$ cat config.mk
export PLATFORM = ihp-sg13g2
export DESIGN_NAME = i2f_share_arbiter
export DESIGN_NICKNAME = d
export VERILOG_FILES = /design/src/rtl/i2f_share_arbiter.sv
export SDC_FILE = /design/constraint.sdc
export NUM_CORES = 1
export LEC_CHECK = 0
export BUFFER_PORTS_ARGS = -buffer_cell sg13g2_buf_2
export CAP_MARGIN = 20
export CORE_MARGIN = 35
export CORE_UTILIZATION = 25
export DETAILED_ROUTE_END_ITERATION = 10
export PLACE_DENSITY = 0.59
export SLEW_MARGIN = 20
export SYNTH_ARGS = -nofsm -noshare
export SYNTH_HDL_FRONTEND = slang
export SYNTH_SLANG_ARGS = --single-unit
$ cat constraint.sdc
create_clock -name clk -period 1.15 [get_ports clk]
set_input_delay 0.1725 -clock clk [delete_from_list [all_inputs] [get_ports clk]]
set_output_delay 0.1725 -clock clk [all_outputs]
set_load 0.01 [all_outputs]
$ cat src/rtl/i2f_share_arbiter.sv
// i2f_share_arbiter
// Time-shares one external combinational int32 -> float32 converter between
// NREQ requesters. A round-robin search picks one requester in IDLE. Its
// operand is registered onto conv_in and held for a CONV_LAT-cycle settle
// window. The converter output is then captured and presented with the owner's
// index until the consumer takes it.
module i2f_share_arbiter #(
  parameter int NREQ     = 2,
  parameter int IDW      = 3,
  parameter int CONV_LAT = 1,
  parameter int CNTW     = 16
) (
  input  logic                 clk,
  input  logic                 rst_n,
  input  logic [NREQ-1:0]      req_valid,
  input  logic [NREQ*32-1:0]   req_data,
  output logic [NREQ-1:0]      req_ready,
  output logic [31:0]          conv_in,
  input  logic [31:0]          conv_out,
  output logic                 resp_valid,
  output logic [31:0]          resp_data,
  output logic [IDW-1:0]       resp_id,
  input  logic                 resp_ready,
  output logic                 busy,
  output logic [CNTW-1:0]      done_cnt
);

  localparam int PW = (NREQ > 1) ? $clog2(NREQ) : 1;
  localparam int LW = (CONV_LAT > 1) ? $clog2(CONV_LAT) : 1;

  localparam logic [1:0] S_IDLE = 2'd0;
  localparam logic [1:0] S_CONV = 2'd1;
  localparam logic [1:0] S_RESP = 2'd2;

  logic [1:0]        state_q, state_d;
  logic [PW-1:0]     rr_q, rr_d;
  logic [31:0]       op_q, op_d;
  logic [31:0]       res_q, res_d;
  logic [IDW-1:0]    id_q, id_d;
  logic [LW-1:0]     lat_q, lat_d;
  logic [CNTW-1:0]   done_q, done_d;

  logic [2*NREQ-1:0] req_dbl;
  logic [NREQ-1:0]   req_rot;
  logic              grant_any;
  logic [PW:0]       grant_sum;
  logic [PW-1:0]     grant_idx;
  logic              grant_en;
  logic [31:0]       grant_data;

  // Round-robin search: rotate the request vector so rr_q sits at bit 0, take
  // the lowest set bit, then map the offset back to an absolute index.
  always_comb begin
    req_dbl   = {req_valid, req_valid} >> rr_q;
    req_rot   = req_dbl[NREQ-1:0];
    grant_any = 1'b0;
    grant_sum = '0;
    for (int k = 0; k < NREQ; k++) begin
      if (!grant_any && req_rot[k]) begin
        grant_any = 1'b1;
        grant_sum = {1'b0, rr_q} + (PW+1)'(k);
      end
    end
    if (grant_sum >= (PW+1)'(NREQ)) begin
      grant_sum = grant_sum - (PW+1)'(NREQ);
    end
    grant_idx = grant_sum[PW-1:0];
  end

  // One-hot grant and operand mux; the grant is suppressed outside IDLE and
  // while reset is asserted, so no handshake can complete during reset.
  always_comb begin
    grant_en   = rst_n && (state_q == S_IDLE) && grant_any;
    req_ready  = '0;
    grant_data = '0;
    for (int i = 0; i < NREQ; i++) begin
      if (grant_idx == PW'(i)) begin
        req_ready[i] = grant_en;
        grant_data   = req_data[32*i +: 32];
      end
    end
  end

  // Next-state logic for the IDLE -> CONV -> RESP transaction sequence.
  always_comb begin
    state_d = state_q;
    rr_d    = rr_q;
    op_d    = op_q;
    res_d   = res_q;
    id_d    = id_q;
    lat_d   = lat_q;
    done_d  = done_q;
    case (state_q)
      S_IDLE: begin
        if (grant_any) begin
          op_d    = grant_data;
          id_d    = IDW'(grant_idx);
          rr_d    = (grant_idx == PW'(NREQ-1)) ? '0 : grant_idx + PW'(1);
          lat_d   = LW'(CONV_LAT-1);
          state_d = S_CONV;
        end
      end
      S_CONV: begin
        // conv_out is only sampled once the settle window has elapsed.
        if (lat_q == '0) begin
          res_d   = conv_out;
          state_d = S_RESP;
        end else begin
          lat_d = lat_q - LW'(1);
        end
      end
      S_RESP: begin
        // Returning to IDLE means the next grant is at least one cycle later.
        if (resp_ready) begin
          done_d  = done_q + CNTW'(1);
          state_d = S_IDLE;
        end
      end
      default: state_d = S_IDLE;
    endcase
  end

  // State and datapath registers; reset aborts any transaction in flight.
  always_ff @(posedge clk or negedge rst_n) begin
    if (!rst_n) begin
      state_q <= S_IDLE;
      rr_q    <= '0;
      op_q    <= '0;
      res_q   <= '0;
      id_q    <= '0;
      lat_q   <= '0;
      done_q  <= '0;
    end else begin
      state_q <= state_d;
      rr_q    <= rr_d;
      op_q    <= op_d;
      res_q   <= res_d;
      id_q    <= id_d;
      lat_q   <= lat_d;
      done_q  <= done_d;
    end
  end

  assign conv_in    = op_q;
  assign resp_valid = (state_q == S_RESP);
  assign resp_data  = res_q;
  assign resp_id    = id_q;
  assign busy       = (state_q != S_IDLE);
  assign done_cnt   = done_q;

endmodule

* Word level (Yosys, flattened, before mapping)
Index checks and enable logic that the tools add are counted.
Word-level totals: register bits 85, latch bits 0, RAM bits 0, bits in read-only memories 0, input port bits 101, output and inout port bits 87, word-level logic and storage cells 48, memories 0
Cells by class: $add $sub $neg 5, multipliers 0, divide/modulo/power cells 0, $lt $le $gt $ge 1, equal/unequal tests 5, shift-type cells 1, muxes and demuxes 16, bitwise gates (word level) 1, reduce and logical (&&, ||, !) cells 12
Operators by type and width (number):
- two-way mux 32 bit | 1
- adder 16 x 1 -> 16 bit (second input constant) | 1
- two-way mux 1 bit | 9
- two-way mux 2 bit | 4
- AND reduction 2 bit | 4
- case mux 2 bit (3 select lines) | 1
- != test 2 bit (second input constant) | 2
- nonzero test 2 bit | 2
- right shift 4 x 1 -> 2 bit | 1
- logical AND 1 bit | 3
- AND reduction 3 bit | 1
- adder 1 x 1 -> 2 bit (second input constant) | 1
- equality test 2 x 1 -> 1 bit (second input constant) | 1
- equality test 2 bit (second input constant) | 1
- greater-or-equal comparator 2 bit (second input constant) | 1
- zero test 2 bit | 1
- != test 2 x 1 -> 1 bit (second input constant) | 1
- case mux 1 bit (2 select lines) | 1
- subtractor 1 bit (second input constant) | 2
- adder 1 bit (second input constant) | 1
- zero test 1 bit | 1
- inverter 1 bit | 1

* Longest topological paths before layout
Gate-level depths: netlist of run 1.
depth after elaboration 9, depth in mapped cells 6, gate-level depth less buffers 4

* Least setup slack after synthesis of run 1
No wires, ideal clock.
path type reg-to-reg, start point reg done_q[2], in the netlist done_cnt[2], end point reg done_q[14], in the netlist done_cnt[14], library setup time 0.123 ns, arrival 0.973 ns, required time 1.027 ns, slack 0.054 ns, cell stages (with the launch flop) 5, path buffers 0, clock period less this slack 1.096 ns, cells stage by stage dfrbpq_1 -> nand4_1 -> nor4_2 -> nand4_1 -> xnor2_1
On the way: cells in the longest elaborated chain, start to end 1
Ends and longest elaborated chain:
- start, declared | line 41 | logic [CNTW-1:0] done_q, done_d;
- start signal, assigned | line 140 | done_q <= done_d;
- adder 16 x 1 -> 16 bit | line 115 | done_d = done_q + CNTW'(1);
No other way between the ends. A chain may end at the register's enable or synchronous reset.

* Worst setup path after layout of run 1
start point reg state_q[0], end point out req_ready[0]
On the way: cells in the longest elaborated chain, start to end 4
Ends and longest elaborated chain:
- start, declared | line 35 | logic [1:0] state_q, state_d;
- start signal, assigned | line 134 | state_q <= state_d;
- zero test 2 bit | line 73 | grant_en = rst_n && (state_q == S_IDLE) && grant_any;
- logical AND 1 bit (2 in series) | line 73
- two-way mux 1 bit | line 77 | if (grant_idx == PW'(i)) begin
- end, declared | line 17 | output logic [NREQ-1:0] req_ready,
No other way between the ends.

==> flow_summary.ini, run 1 <==
[global_routing]
grt_use_total_pct = 4.866
grt_pass1_vias = 3117
grt_max_degree = 17
top_usage_layer = Metal2
gr-usage-metal2_pct = 11.50
globalRoutemetal4Util_pct = 0
grt_antenna_before_repair = 0
metal3_usage_pct = 8.276
overflow = 0
grt_pass1_wl_um = 26340

[power_and_ir_drop]
finalPower_uw = 12810
ir_worst_vdd_uv = 9931
combPwrFrac_pct = 28.7
powerDensity_mw_per_mm2 = 1299
switching_share_pct = 24.12
p_int_uw = 9719
power_frac_seq_pct = 47.4
netSwitchingPower_uw = 3089
p_clk_share_pct = 23.9
power.leakage_uw = 1.001

[detailed_routing]
wire_per_inst_um = 35.69
detail-route-antenna-nets = 0
wl_um = 20410
drt_iter0_markers = 162
vias = 3078
first_pass_iters = 4
drt_drc_violations_left = 0
vias_per_cell = 5.381

[sta]
setup_violations = 2
tightest_slew_ns = 0.2345
maxSlewViolCount = 0
rsz0062_at_grt = true
maxSlewHeadroom_pct = 90.65
worst_slack_ns = -0.01176
final.min_clock_period_ns = 1.162
fmax_ghz = 0.8608
finClkSkew_ns = 0.02632
hold_viol_final = 0
drv_fanout = 1
period_share_pct = 101.0

[cells_and_area]
antenna_cells = 0
area_growth_pct = 57.80
final_layout_size_suffix_gt1_share_pct = 42.31
layout.nets = 663
final_cells = 572

[yosys]
synth_comb_area_leader = compound AO/OA/AOI/OAI gates
ys_seq_area_share_pct = 65.89
syn_avg_cell_area_um2 = 21.92
synth_mux_area_share_pct = 9.296
yosysTopAreaCell = dfrbpq_1
syn_inst = 285
synth_commonest_cells = dfrbpq_1 (84), inv_1 (37), o21ai_1 (33), a22oi_1 (32), mux2_1 (32)
ys_types = 22
synth-simple-area-share_pct = 4.822
synth-xor-area-share_pct = 3.718
synth.most_common_cell = dfrbpq_1
synth_area_mm2 = 0.006247
yosys_warnings = 1
synth_ff_type = dfrbpq_1
yosys.area.top_type_share_pct = 65.89
ys_top_cells_by_area = dfrbpq_1 (66%), mux2_1 (9.3%), a22oi_1 (5.6%)
synth_compound_area_share_pct = 10.96
ys_seq_elements = 84

[worst_setup_path]
critical_path_required_ns = 0.98
critPathKind = reg2out
r2r_end = done_cnt[11]
critPathCaptureType = primary output
cp.arrival_ns = 0.99
worstPathMaxFanout = 3
worst-r2r-setup-slack_ns = 0.03
r2r-start = state_q[0]
start_kind = register
worstRegToRegCells = 7

[die]
ios = 188
dieArea_mm2 = 0.05202
die_h_um = 228.1
taps = 0
num_rows = 41
die_w_um = 228.1
initial_utilization_pct = 25.52
core_mm2 = 0.02447

[clock_tree]
cts_tree = built
worstSkewPairLatency_ns = 0.32
cts_max_level = 4
clk_path_buf_depth = 2
cts.reportedPaths.clkPinSlew_ns = 0.03
root_buffer = buf_8
cts.sinks = 84
numCtsBuffers = 17

[job]
cap_violations = 0

[hold_path]
hold_end = resp_data[29]
min-delay-start = conv_out[29]
hold_depth = 2
hp-class = in2reg

[place]
finalWeightedCongestion = 0.5993
hpwl_um = 16400
port_buffers = 185
dp.cells = 494

[outcome]
status = finished with violations
violations = max-fanout violations, negative setup slack
==> flip-flops by register name, indices dropped and copies added (netlist names) <==
name       count
rr_q           1
resp_data     32
conv_in       32
done_cnt      16
state_q        2
resp_id        1
==> logic make-up after synthesis <==
| logic type | count (synthesis) |
|---|---|
| AO/OA/AOI/OAI | 68 |
| XOR/XNOR | 16 |
| AND/OR/NAND/NOR | 30 |
| buffers and inverters | 54 |
| flip-flops | 84 |
| other | 1 |
| multiplexers | 32 |
==> layout make-up <==
class,instances,area [µm²]
clock inverter,12,65.32
timing repair buffer,274,2899
tie,2,14.52
inverter,37,203.2
multi-input combinational,146,1807
clock buffer,17,749.3
fill,1474,14620
sequential,84,4119
==> layout by cell type, fill, tap and decap left out <==
master	netlist	final
a22oi_1	32	32
nor2b_1	2	2
dfrbpq_2	0	2
and3_2	0	1
xnor2_1	15	15
dfrbpq_1	84	82
mux2_1	32	32
buf_4	0	6
inv_1	37	48
dlygate4sd3_1	0	39
a21o_1	3	3
buf_16	0	16
tielo	1	2
inv_2	0	1
and3_1	3	2
xor2_1	1	1
and4_1	1	1
nor4_2	1	1
o21ai_1	33	33
and2_1	3	3
or2_2	1	1
nand3_1	4	4
nand2_1	5	5
buf_2	0	202
nand2b_1	1	1
nor2_1	3	1
buf_8	0	10
nor2_2	0	2
nand3b_1	1	1
buf_1	17	18
nand4_1	5	5
==> power groups by stage <==
stage,clock network (µW),logic [µW],registers (µW)
after floorplan,0,1340,6300
after global placement,0,3470,6060
after detailed placement,0,3510,6090
after CTS,3130,3590,6080
after global routing,3270,4000,6170
final,3060,3670,6070
==> worst max-delay path by stage <==
stage,start,end,slack [ns],cells after the start
5_1_grt,state_q[0],req_ready[0],-0.11,5
6_report,state_q[0],req_ready[0],-0.01,5
3_5_place_dp,resp_ready,done_cnt[14],-0.01,6
4_1_cts,state_q[0],req_ready[0],-0.05,5
2_1_floorplan,done_cnt[2],done_cnt[14],0.05,4
3_3_place_gp,resp_ready,done_cnt[9],0.004,6
==> stage by stage <==
step	TNS (ns)	worst slack [ns]	hold slack (ns)	cell area, µm²	utilization, %
3_5_place_dp	-0.01484	-0.01142	0.2812	8265	33.77
6_report	-0.01433	-0.01176	0.05483	9858	40.28
3_3_place_gp	0	0.004181	0.2743	8265	33.77
4_1_cts	-0.09136	-0.04827	0.03637	9154	37.40
2_1_floorplan	0	0.05419	0.2695	6254	-
5_1_grt	-0.4951	-0.1098	0.003384	9858	40.28
==> critical path, stage by stage, from the launching register on <==
cell	delay, ns
dfrbpq_2	0.19
nor2_2	0.08
buf_1	0.09
and3_2	0.14
and2_1	0.11
buf_8	0.08
==> per-layer routing <==
layer / routed length [µm] / share of wire (%)
Metal5: 0 / 0
Metal4: 182 / 0.89
Metal3: 9170 / 45
Metal2: 11060 / 54
==> repair_timing <==
action / in CTS / in global routing
hold buffers: 0 / 39
endpoints found under the setup margin: 2 / 27
resized for setup: 7 / 11
cloned: 0 / 0
hold endpoints to repair: 0 / 31
setup buffers: 7 / 3
pin swaps: 3 / 3
No activity file was read; power rests on OpenSTA's default activity.
==> run 2: changes to the inputs <==
Settings changed: CORE_ASPECT_RATIO set to 2.
==> run 2 against run 1 <==
The flow finishes with violations (max-fanout violations). Via count down 5.7%. Worst hold slack better by 0.0082 ns. Clock skew down 0.022 ns. Global-route usage about the same. Power down 1.3%. Critical endpoint is now done_cnt[11]. Largest power group unchanged.
==> flow_summary.ini, run 2 (synthesis gave the netlist of run 1 again) <==
[detailed_routing]
vias = 2902
drt_iter0_markers = 96
wl_metal3_um = 9753
highest_layer = Metal4
metal4_length_um = 105
wl_metal2_um = 9541
wire_per_inst_um = 36.19
detail-route-antenna-nets = 0
wl_um = 19400
vias_per_cell = 5.414
first_pass_iters = 4
drt_drc_violations_left = 0

[sta]
fmax_ghz = 0.8850
final.min_clock_period_ns = 1.130
timing.hold.ws_ns = 0.06308
maxSlewHeadroom_pct = 90.01
tightest_slew_ns = 0.2504
drv_fanout = 1
rsz0062_at_grt = true
hold_viol_final = 0
maxSlewViolCount = 0
period_share_pct = 98.26
setup_violations = 0
finClkSkew_ns = 0.004402

[clock_tree]
root_buffer = buf_8
cts.reportedPaths.clkPinSlew_ns = 0.03
worstSkewPairLatency_ns = 0.30
clk_path_buf_depth = 2
cts.sinks = 84
numCtsBuffers = 17
cts_tree = built
cts_max_level = 4

[place]
dp.cells = 501
port_buffers = 185
finalWeightedCongestion = 0.5891
hpwl_um = 16440

[worst_setup_path]
worst-r2r-setup-slack_ns = 0.02
critPathKind = reg2reg
worstRegToRegCells = 7
critPathCaptureType = register
critical_path_required_ns = 1.32
cp.arrival_ns = 1.30
r2r-start = state_q[0]
start_kind = register
r2r_end = done_cnt[11]
worstPathMaxFanout = 8

[cells_and_area]
most-common-layout-cells = buf_2 (198), dfrbpq_1 (82), inv_1 (49)
fillCellCount = 1518
layout_commonest_cell = buf_2
final_layout_size_suffix_gt1_share_pct = 43.28
antenna_cells = 0
layout.nets = 627
area_growth_pct = 47.02
final_cells = 536

[hold_path]
min-delay-start = conv_out[8]
hold_end = resp_data[8]
hp-class = in2reg
hold_depth = 2

[power_and_ir_drop]
finalPower_uw = 12640
ir_worst_vdd_uv = 13250
powerDensity_mw_per_mm2 = 1376
power.leakage_uw = 1.022

[global_routing]
overflow = 0
grt_pass1_vias = 3144
grt_antenna_before_repair = 0
grt_max_degree = 17
grt_use_total_pct = 4.871
grt_pass1_wl_um = 27040

[die]
die_h_um = 293.6
initial_utilization_pct = 25.59
core_mm2 = 0.02441
ios = 188
dieArea_mm2 = 0.05336
taps = 0
num_rows = 58
die_w_um = 181.8

[outcome]
status = finished with violations
violations = max-fanout violations

[job]
cap_violations = 0
==> run 2: cell count changes in the layout (fill, tap and decap cells not counted) <==
cell | previous run | this run
buf_2 | 202 | 198
dlygate4sd3_1 | 39 | 0
and3_2 | 1 | 2
buf_1 | 18 | 30
inv_2 | 1 | 0
buf_4 | 6 | 2
nor2_2 | 2 | 1
nor2_1 | 1 | 2
buf_8 | 10 | 9
inv_1 | 48 | 49
and3_1 | 2 | 1
==> run 2: power by group <==
part / switching (µW) / internal, µW
clock: 963 / 2110
sequential: 393 / 5680
combinational: 1700 / 1790
total: 3060 / 9580
==> run 2: critical path, stage by stage, from the launching register on <==
cell,delay [ns]
dfrbpq_2,0.19
nand3b_1,0.11
buf_2,0.11
nor4_2,0.15
buf_4,0.17
buf_1,0.08
nand3_1,0.09
xnor2_1,0.10
==> run 2: area by class of cell <==
class / instances / area (µm²) / share of cell area, %
tie: 2 / 14.52 / 0.1580
multi-input combinational: 146 / 1804 / 19.64
inverter: 37 / 201.4 / 2.193
timing repair buffer: 238 / 2232 / 24.30
clock buffer: 17 / 749.3 / 8.159
clock inverter: 12 / 65.32 / 0.7112
sequential: 84 / 4119 / 44.84
==> run 2: per-layer routing <==
layer	vias up	GRT usage, %
Metal4	0	0
Metal5	-	0
Metal1	1548	-
Metal3	27	8.601
Metal2	1327	11.09
==> run 2: what timing repair did <==
action | CTS | global route
hold buffers | 0 | 0
pin swaps | 3 | 4
setup endpoints to repair | 5 | 20
resized for setup | 3 | 6
setup buffers | 4 | 4
==> run 2: worst max-delay path by stage <==
stage / from / end / slack (ns)
finish: state_q[0] / done_cnt[11] / 0.02
CTS: state_q[0] / done_cnt[9] / 0.006
global route: state_q[0] / done_cnt[11] / -0.06
global placement: resp_ready / done_cnt[9] / -0.03
floorplan: done_cnt[2] / done_cnt[14] / 0.05
detailed placement: resp_ready / done_cnt[9] / -0.03
==> run 2: through the flow <==
step | TNS (ns) | utilization, % | instance area (µm²) | worst slack, ns
after CTS | 0 | 37.44 | 9141 | 0.005864
after detailed placement | -0.07478 | 34.02 | 8306 | -0.02611
final | 0 | 37.62 | 9184 | 0.02005
after global placement | -0.06162 | 33.99 | 8299 | -0.02641
after global routing | -0.2280 | 37.62 | 9184 | -0.05667
after floorplan | 0 | - | 6254 | 0.05419
==> run 3: changes to the inputs <==
Settings changed: PLACE_DENSITY 0.59 to not set.
==> run 3 against run 2 <==
The flow still finishes with violations (max-fanout violations). First-iteration DRC count increased by 25%. Design area increased by 0.41%. Non-clock buffer count increased by 3. Worst hold slack improved by 0.0050 ns. Flip-flop and latch count unchanged. Cell count increased by 0.56%. Worst setup slack improved by 0.012 ns. Combinational power decreased by 3%.
==> flow_summary.ini, run 3 (synthesis gave the netlist of run 1 again) <==
[sta]
tightest_slew_ns = 0.2122
final.min_clock_period_ns = 1.118
rsz0062_at_grt = true
hold_viol_final = 0
setup_violations = 0
maxSlewHeadroom_pct = 91.54
drv_fanout = 1
period_share_pct = 97.21
setup_tns_ns = 0
maxSlewViolCount = 0
finClkSkew_ns = 0.009483
fmax_ghz = 0.8945
timing.hold.ws_ns = 0.06812

[worst_setup_path]
cp.arrival_ns = 1.29
critPathKind = reg2reg
start_kind = register
r2r-start = done_cnt[3]
critical_path_required_ns = 1.32
cp-startpoint = done_cnt[3]
critPathCaptureType = register
worstPathMaxFanout = 7

[place]
place_area_mm2 = 0.008337
finalWeightedCongestion = 0.5771
port_buffers = 185
hpwl_um = 16430

[job]
cap_violations = 0

[global_routing]
grt_use_total_pct = 4.838
grt_pass1_vias = 3092
grt_antenna_before_repair = 0
grt_max_degree = 17
overflow = 0
grt_pass1_wl_um = 26630

[hold_path]
hp-class = in2reg
min-delay-start = conv_out[23]

[die]
ios = 188
initial_utilization_pct = 25.59
die_w_um = 181.8
dieArea_mm2 = 0.05336
taps = 0
core_mm2 = 0.02441
die_h_um = 293.6
num_rows = 58

[clock_tree]
cts_max_level = 4
cts.sinks = 84
numCtsBuffers = 17
worstSkewPairLatency_ns = 0.30
root_buffer = buf_8
cts.reportedPaths.clkPinSlew_ns = 0.03
cts_tree = built
clk_path_buf_depth = 2

[cells_and_area]
most-common-layout-cells = buf_2 (202), dfrbpq_1 (80), inv_1 (49)
regArea_mm2 = 0.004122
layout_commonest_cell = buf_2
multiInputGateArea_mm2 = 0.001807
final_layout_size_suffix_gt1_share_pct = 44.16
layout.nets = 630
antenna_cells = 0
fin_util_pct = 37.78
finish.instance_area_mm2 = 0.009223
area_growth_pct = 47.63
fillCellCount = 1514

[detailed_routing]
wl_um = 19250
detail-route-antenna-nets = 0
first_pass_iters = 4
drt_iter0_markers = 120
metal4_length_um = 327
vias_per_cell = 5.419
wl_metal2_um = 10130
wl_metal3_um = 8794
drt_drc_violations_left = 0
wire_per_inst_um = 35.71
vias = 2921

[power_and_ir_drop]
power_frac_seq_pct = 48.6
finalPower_uw = 12520
ir_worst_vdd_uv = 16980
p_clk_share_pct = 24.5
powerDensity_mw_per_mm2 = 1357
p_int_uw = 9536
switching_share_pct = 23.82
combPwrFrac_pct = 26.9
netSwitchingPower_uw = 2982
power.leakage_uw = 1.022

[outcome]
violations = max-fanout violations
status = finished with violations
run 3: area by class of cell:
| cell class | instances | share of cell area, % |
|---|---|---|
| clock buffers | 17 | 8.125 |
| clock inverters | 12 | 0.7082 |
| inverters | 37 | 2.184 |
| multi-input cells | 146 | 19.59 |
| flip-flops and latches | 84 | 44.70 |
| tie cells | 2 | 0.1574 |
| repair buffers | 241 | 24.53 |
run 3: critical path, cell delays in order, from the launching register on:
cell and delay [ns]:
dfrbpq_2 0.20, nand4_1 0.18, nor4_2 0.20, buf_8 0.13
buf_8 0.07, nand3_1 0.10, xnor2_1 0.12
run 3: power groups by stage:
stage | Sequential [µW] | Clock (µW) | Combinational [µW]
global route | 6190 | 3270 | 3720
detailed placement | 6120 | 0 | 3430
floorplan | 6300 | 0 | 1340
finish | 6090 | 3060 | 3370
global placement | 6080 | 0 | 3370
CTS | 6100 | 3140 | 3450
run 3: through the flow:
stage          setup WS, ns  std cells
2_1_floorplan       0.05419        286
3_3_place_gp        0.02043        505
3_5_place_dp        0.02857        505
4_1_cts            0.001502        536
5_1_grt            -0.03010        539
6_report            0.03207        539
run 3: final timing paths:
check	to	slack (ns)	cells after the start
max	done_cnt[13]	0.03	6
min	resp_data[23]	0.07	2
max reg2reg	done_cnt[13]	0.03	6
min reg2reg	done_cnt[15]	0.28	1
max in group asynchronous	conv_in[10]	0.60	3
min in group asynchronous	done_cnt[14]	0.23	2
run 3: what timing repair did:
action                     4_1_cts  5_1_grt
hold buffers                     0        0
setup buffers                    2        3
pin swaps                        2        5
resized for setup                3        9
setup endpoints to repair        2       13
run 3: metal layers:
metal | up-vias | GRT usage, % | share of wire (%)
Metal5 | - | 0 | 0
Metal4 | 0 | 0 | 1.7
Metal3 | 40 | 7.874 | 46
Metal2 | 1331 | 11.87 | 53
Metal1 | 1550 | - | -
